==> src/rtl/ram_arb_pkg.sv <==
// Shared definitions for the two-requester RAM arbiter: sequencer state
// encoding and requester index constants.
package ram_arb_pkg;

   typedef enum logic [1:0] {
      IDLE = 2'd0,
      WR   = 2'd1,
      RD1  = 2'd2,
      RD2  = 2'd3
   } state_t;

   localparam logic REQ_IDX0 = 1'b0;
   localparam logic REQ_IDX1 = 1'b1;

endpackage

==> src/rtl/ram_arbiter_if.sv <==
// Bundle of the two requester ports and the RAM-side port of ram_arbiter.
// slave = arbiter side, master = clients plus RAM.
interface ram_arbiter_if #(
   parameter int ADDR_WIDTH = 8,
   parameter int DATA_WIDTH = 10
) ();

   logic                  REQ0;
   logic                  WE0;
   logic [ADDR_WIDTH-1:0] ADDR0;
   logic [DATA_WIDTH-1:0] DIN0;
   logic                  ACK0;
   logic [DATA_WIDTH-1:0] DOUT0;

   logic                  REQ1;
   logic                  WE1;
   logic [ADDR_WIDTH-1:0] ADDR1;
   logic [DATA_WIDTH-1:0] DIN1;
   logic                  ACK1;
   logic [DATA_WIDTH-1:0] DOUT1;

   logic                  BUSY;
   logic                  RAM_EN;
   logic                  RAM_WE;
   logic [ADDR_WIDTH-1:0] RAM_ADDR;
   logic [DATA_WIDTH-1:0] RAM_DIN;
   logic [DATA_WIDTH-1:0] RAM_DOUT;

   modport slave (
      input  REQ0, WE0, ADDR0, DIN0,
      input  REQ1, WE1, ADDR1, DIN1,
      input  RAM_DOUT,
      output ACK0, DOUT0, ACK1, DOUT1,
      output BUSY, RAM_EN, RAM_WE, RAM_ADDR, RAM_DIN
   );

   modport master (
      output REQ0, WE0, ADDR0, DIN0,
      output REQ1, WE1, ADDR1, DIN1,
      output RAM_DOUT,
      input  ACK0, DOUT0, ACK1, DOUT1,
      input  BUSY, RAM_EN, RAM_WE, RAM_ADDR, RAM_DIN
   );

endinterface

==> src/rtl/rr_arb2.sv <==
// Combinational two-way round-robin grant; the LAST register is owned by
// the parent so this block stays stateless.
module rr_arb2
   import ram_arb_pkg::*;
(
   input  logic [1:0] eligible,
   input  logic       last,
   output logic       grant_valid,
   output logic       grant_idx
);

   always_comb begin
      grant_valid = |eligible;
      if (eligible == 2'b11)
         grant_idx = ~last;
      else if (eligible[1])
         grant_idx = REQ_IDX1;
      else
         grant_idx = REQ_IDX0;
   end

endmodule

==> src/rtl/ram_arbiter.sv <==
// Round-robin arbiter and sequencer that serialises two requesters onto one
// single-port synchronous RAM and returns a one-cycle ACK per transaction.
module ram_arbiter
   import ram_arb_pkg::*;
#(
   parameter int ADDR_WIDTH = 8,
   parameter int DATA_WIDTH = 10
) (
   input  logic          CLK,
   input  logic          RST,
   ram_arbiter_if.slave  bus
);

   state_t                state;
   logic                  last;
   logic                  cur;
   logic                  ack0, ack1, busy;
   logic                  ram_en, ram_we;
   logic [ADDR_WIDTH-1:0] ram_addr;
   logic [DATA_WIDTH-1:0] ram_din;
   logic [DATA_WIDTH-1:0] dout0, dout1;

   logic [1:0]            eligible;
   logic                  grant_valid, grant_idx;
   logic                  sel_we;
   logic [ADDR_WIDTH-1:0] sel_addr;
   logic [DATA_WIDTH-1:0] sel_din;

   // A requester in its own ACK cycle is masked so it cannot be served twice.
   assign eligible = {bus.REQ1 & ~ack1, bus.REQ0 & ~ack0};

   rr_arb2 u_rr_arb2 (
      .eligible    (eligible),
      .last        (last),
      .grant_valid (grant_valid),
      .grant_idx   (grant_idx)
   );

   assign sel_we   = (grant_idx == REQ_IDX1) ? bus.WE1   : bus.WE0;
   assign sel_addr = (grant_idx == REQ_IDX1) ? bus.ADDR1 : bus.ADDR0;
   assign sel_din  = (grant_idx == REQ_IDX1) ? bus.DIN1  : bus.DIN0;

   always_ff @(posedge CLK or posedge RST) begin
      if (RST) begin
         state    <= IDLE;
         last     <= REQ_IDX1;
         cur      <= REQ_IDX0;
         ack0     <= 1'b0;
         ack1     <= 1'b0;
         busy     <= 1'b0;
         ram_en   <= 1'b0;
         ram_we   <= 1'b0;
         ram_addr <= '0;
         ram_din  <= '0;
         dout0    <= '0;
         dout1    <= '0;
      end else begin
         ack0 <= 1'b0;
         ack1 <= 1'b0;
         case (state)
            IDLE: begin
               if (grant_valid) begin
                  last     <= grant_idx;
                  cur      <= grant_idx;
                  ram_en   <= 1'b1;
                  ram_we   <= sel_we;
                  ram_addr <= sel_addr;
                  ram_din  <= sel_din;
                  busy     <= 1'b1;
                  state    <= sel_we ? WR : RD1;
               end
            end
            WR: begin
               ram_en <= 1'b0;
               ram_we <= 1'b0;
               busy   <= 1'b0;
               if (cur == REQ_IDX1) ack1 <= 1'b1;
               else                 ack0 <= 1'b1;
               state  <= IDLE;
            end
            // RAM registers the read data at the end of RD1; it is sampled in RD2.
            RD1: state <= RD2;
            RD2: begin
               ram_en <= 1'b0;
               busy   <= 1'b0;
               if (cur == REQ_IDX1) begin
                  dout1 <= bus.RAM_DOUT;
                  ack1  <= 1'b1;
               end else begin
                  dout0 <= bus.RAM_DOUT;
                  ack0  <= 1'b1;
               end
               state  <= IDLE;
            end
            default: state <= IDLE;
         endcase
      end
   end

   assign bus.ACK0     = ack0;
   assign bus.ACK1     = ack1;
   assign bus.DOUT0    = dout0;
   assign bus.DOUT1    = dout1;
   assign bus.BUSY     = busy;
   assign bus.RAM_EN   = ram_en;
   assign bus.RAM_WE   = ram_we;
   assign bus.RAM_ADDR = ram_addr;
   assign bus.RAM_DIN  = ram_din;

endmodule
==> src/flat_wrapper.sv <==
// flat-port wrapper written by rule: the top's interface ports become plain ports
module ram_arbiter_flat import ram_arb_pkg::*;
#(
   parameter int ADDR_WIDTH = 8,
   parameter int DATA_WIDTH = 10
)
  (CLK, RST, bus_REQ0, bus_WE0, bus_ADDR0, bus_DIN0, bus_REQ1, bus_WE1, bus_ADDR1, bus_DIN1, bus_RAM_DOUT, bus_ACK0, bus_DOUT0, bus_ACK1, bus_DOUT1, bus_BUSY, bus_RAM_EN, bus_RAM_WE, bus_RAM_ADDR, bus_RAM_DIN);
  ram_arbiter_if #(.ADDR_WIDTH(ADDR_WIDTH), .DATA_WIDTH(DATA_WIDTH)) bus_i ();
  input  logic CLK;
  input  logic RST;
  input wire logic [$bits(bus_i.REQ0)-1:0] bus_REQ0;
  input wire logic [$bits(bus_i.WE0)-1:0] bus_WE0;
  input wire logic [$bits(bus_i.ADDR0)-1:0] bus_ADDR0;
  input wire logic [$bits(bus_i.DIN0)-1:0] bus_DIN0;
  input wire logic [$bits(bus_i.REQ1)-1:0] bus_REQ1;
  input wire logic [$bits(bus_i.WE1)-1:0] bus_WE1;
  input wire logic [$bits(bus_i.ADDR1)-1:0] bus_ADDR1;
  input wire logic [$bits(bus_i.DIN1)-1:0] bus_DIN1;
  input wire logic [$bits(bus_i.RAM_DOUT)-1:0] bus_RAM_DOUT;
  output wire logic [$bits(bus_i.ACK0)-1:0] bus_ACK0;
  output wire logic [$bits(bus_i.DOUT0)-1:0] bus_DOUT0;
  output wire logic [$bits(bus_i.ACK1)-1:0] bus_ACK1;
  output wire logic [$bits(bus_i.DOUT1)-1:0] bus_DOUT1;
  output wire logic [$bits(bus_i.BUSY)-1:0] bus_BUSY;
  output wire logic [$bits(bus_i.RAM_EN)-1:0] bus_RAM_EN;
  output wire logic [$bits(bus_i.RAM_WE)-1:0] bus_RAM_WE;
  output wire logic [$bits(bus_i.RAM_ADDR)-1:0] bus_RAM_ADDR;
  output wire logic [$bits(bus_i.RAM_DIN)-1:0] bus_RAM_DIN;
  assign bus_i.REQ0 = bus_REQ0;
  assign bus_i.WE0 = bus_WE0;
  assign bus_i.ADDR0 = bus_ADDR0;
  assign bus_i.DIN0 = bus_DIN0;
  assign bus_i.REQ1 = bus_REQ1;
  assign bus_i.WE1 = bus_WE1;
  assign bus_i.ADDR1 = bus_ADDR1;
  assign bus_i.DIN1 = bus_DIN1;
  assign bus_i.RAM_DOUT = bus_RAM_DOUT;
  assign bus_ACK0 = bus_i.ACK0;
  assign bus_DOUT0 = bus_i.DOUT0;
  assign bus_ACK1 = bus_i.ACK1;
  assign bus_DOUT1 = bus_i.DOUT1;
  assign bus_BUSY = bus_i.BUSY;
  assign bus_RAM_EN = bus_i.RAM_EN;
  assign bus_RAM_WE = bus_i.RAM_WE;
  assign bus_RAM_ADDR = bus_i.RAM_ADDR;
  assign bus_RAM_DIN = bus_i.RAM_DIN;
  ram_arbiter #(.ADDR_WIDTH(ADDR_WIDTH), .DATA_WIDTH(DATA_WIDTH)) u_core (.CLK(CLK), .RST(RST), .bus(bus_i));
endmodule
==> config.mk <==
export PLATFORM = asap7
export DESIGN_NAME = ram_arbiter_flat
export DESIGN_NICKNAME = d
export VERILOG_FILES = /design/src/rtl/ram_arb_pkg.sv /design/src/rtl/ram_arbiter_if.sv /design/src/rtl/rr_arb2.sv /design/src/rtl/ram_arbiter.sv /design/src/flat_wrapper.sv
export SDC_FILE = /design/constraint.sdc
export NUM_CORES = 1
export LEC_CHECK = 0
export BUFFER_PORTS_ARGS = -buffer_cell BUFx2_ASAP7_75t_R
export CORE_MARGIN = 0.5
export CORE_UTILIZATION = 45
export CORNER = BC
export CTS_CLUSTER_DIAMETER = 15
export DETAILED_ROUTE_END_ITERATION = 10
export PLACE_DENSITY = 0.81
export REMOVE_ABC_BUFFERS = 1
export SKIP_CTS_REPAIR_TIMING = 1
export SLEW_MARGIN = 20
export SYNTH_ARGS = -nofsm -noshare
export SYNTH_HDL_FRONTEND = slang
export SYNTH_SLANG_ARGS = --single-unit
export TNS_END_PERCENT = 30
==> constraint.sdc <==
# times in ps, capacitances in fF
create_clock -name CLK -period 160 [get_ports CLK]
set_clock_uncertainty 5 [all_clocks]
set_input_delay 24 -clock CLK [delete_from_list [all_inputs] [get_ports CLK]]
set_output_delay 24 -clock CLK [all_outputs]
set_load 5 [all_outputs]
==> results_dict.tcl <==
set metrics [dict create \
    drt_first_iter_violations 43 \
    core_area_sq_um 71.4 \
    layout_worst_path_cycle_share 1.03 \
    initial_utilization 0.464 \
    wl_per_cell_microns 1.45 \
    gp_congestion 0.534 \
    min_path_type "input port to register" \
    die_w_microns 9.58 \
    globalRoute.totalOverflow 0 \
    power.density_nw_per_um2 59400 \
    post_synth_design_cell_area_sq_um 33.1 \
    power_mw 2.68 \
    nNetsFinal 433 \
    dr.pass1.iters 2 \
    syn-instance-count 225 \
    max-vdd-ir-drop_v 0.0109 \
    worstSetupStartpointType "register" \
    crit_fanout 20 \
    htreeDepth 2 \
    proportion_of_layout_cells_with_a_drive_suffix_above_1 0.505 \
    slew-limit-headroom 0.790 \
    cts_root_buf "BUFx2" \
    worst_slew_pin_slew_ps 67.2 \
    drv.max_cap_violation_count 0 \
    max_freq_mhz 6040 \
    hpwlAfterDp_microns 484 \
    outcome "finished with violations" \
    cts-root-to-sink-buffers 2 \
    layout_commonest_cell "BUFx2" \
    yosys_warnings 1 \
    largest_net_degree_at_the_start_of_global_routing 22 \
    report.final.hold_viol_count 0 \
    die_h_microns 9.58 \
    ys_seq_area_frac 0.526 \
    worstSetupEndpointType "register" \
    postPlaceCellArea_sq_um 43.1 \
    min_path_cells 3 \
    cts_made_buffers 5 \
    ff2ff_path_depth 3 \
    grt_pass1_wl_microns 1060 \
    clock_tree_from_tritoncts "built" \
    antennaDiodeCount 0 \
    cp_data_required_time_ps 183 \
    mostFrequentLayoutCells "BUFx2, INVx1, DFFASRHQNx1, TIEHIx1" \
    rows 31 \
    post_route_wl_microns 644 \
    postSynthRegisterBits 46 \
    final_cell_area_sq_um 45.2 \
    path_clk_slew_ps 29 \
    port_buffers 94 \
    drt.antenna.violating_nets 0 \
    die_area_sq_um 91.8 \
    setup_ws_ps -5.57 \
    timing_worst_setup_path_type "register to register" \
    cts_sinks 46 \
    rsz0062_at_grt "yes" \
    average_vias_per_placed_instance 5.63 \
    vias 2501 \
    synthToLayoutAreaGrowth_pct 36.3 \
    post-route-drc-count 0 \
    post-route-util 0.633 \
    violations "negative setup slack" \
    pre_cts_slack_ps -1.55 \
    timing.final.crit_period_ps 166 \
    static-leakage-power_nw 21.2 \
    synth_area_per_cell_sq_um 0.147 \
    timing.final.setup_violations 38 \
    grt_util_all_layers 0.0914 \
    maxSlewViolCount 0 \
    synth.lib_cells_used.distinct 23 \
    io-pin-count 95 \
    worst_ep_arrival_time_ps 188 \
    worstSkewPairLatency_ps 40 \
    finalHoldWorstSlack_ps 3.44 \
    grt_pass1_vias 2451 \
]
[Yosys cell counts]
cell type | n | area share
AND2x2 | 19 | 0.050
OR2x2 | 1 | 0.0026
AND2x4 | 1 | 0.0044
AO21x2 | 1 | 0.0031
AND3x1 | 1 | 0.0026
OAI21x1 | 1 | 0.0035
OA211x2 | 1 | 0.0035
NOR2x1 | 2 | 0.0053
NAND2x1 | 21 | 0.055
OR3x4 | 2 | 0.0079
BUFx2 | 5 | 0.011
NAND2x2 | 2 | 0.0088
INVx2 | 1 | 0.0018
AO21x1 | 22 | 0.058
OA22x2 | 18 | 0.079
OA21x2 | 21 | 0.065
BUFx3 | 2 | 0.0053
INVx1 | 47 | 0.062
BUFx6f | 7 | 0.031
TIEHIx1 | 1 | 0.0013
OAI22x1 | 1 | 0.0044
AO22x1 | 2 | 0.0079
DFFASRHQNx1 | 46 | 0.53
[routing by layer]
layer	routed length [microns]	global-route usage	share of wire	vias up
M1	-	-	-	971
M2	217	0.197	0.34	1284
M3	314	0.184	0.49	205
M4	85	0.0343	0.13	41
M5	26	0.0342	0.040	0
M6	0	0	0	0
M7	0	0	0	-
[power by group]
part | total (mW) | internal, mW | switching [mW] | leakage (nW)
Combinational | 1.52 | 0.699 | 0.822 | 15.0
Sequential | 0.908 | 0.772 | 0.135 | 5.53
Clock | 0.254 | 0.121 | 0.133 | 0.641
Total | 2.68 | 1.59 | 1.09 | 21.2
[critical path: stages, from the launching register on]
cell and delay (ps):
DFFASRHQNx1 58, OR3x4 54, NAND2x1 15, OA21x2 17
[sequential cells by signal, indices dropped and copies added, names as in the netlist]
signal               count
u_core.bus.RAM_ADDR      8
u_core.bus.BUSY          1
u_core.bus.DOUT1        10
u_core.cur               1
u_core.bus.RAM_DIN      10
u_core.state             2
u_core.bus.ACK0          1
u_core.bus.RAM_WE        1
u_core.last              1
u_core.bus.DOUT0        10
u_core.bus.ACK1          1
[cell families after synthesis]
family	share of synthesized area
other cells	0.00132
compound gates	0.224
simple gates	0.137
buf+inv	0.111
flops	0.526
[worst paths after layout]
check | start | endpoint | slack, ps
worst max-delay path | u_core.state[1] | u_core.bus.DOUT0[8] | -6
worst min-delay path | bus_RAM_DOUT[8] | u_core.bus.DOUT1[8] | 3
worst max register to register | u_core.state[1] | u_core.bus.DOUT0[8] | -6
worst min register to register | u_core.bus.RAM_WE | u_core.bus.RAM_WE | 42
max in group asynchronous | RST | u_core.bus.RAM_ADDR[3] | 83
min in group asynchronous | RST | u_core.bus.ACK1 | 12
[final cells by class]
class,count,area [sq um]
fillers,409,26.2
flip-flops and latches,46,17.4
multi-input cells,117,12.1
repair buffers,117,8.85
inverters,48,2.13
tie cells,46,2.01
well taps,62,1.81
clock buffers,8,0.846
[stage by stage]
step           instances  setup TNS, ps
2_1_floorplan        256           -447
3_3_place_gp         420              0
3_5_place_dp         420          -15.3
4_1_cts              428           -132
5_1_grt              444           -241
6_report             444           -127
(Power assumes the default switching activity.)
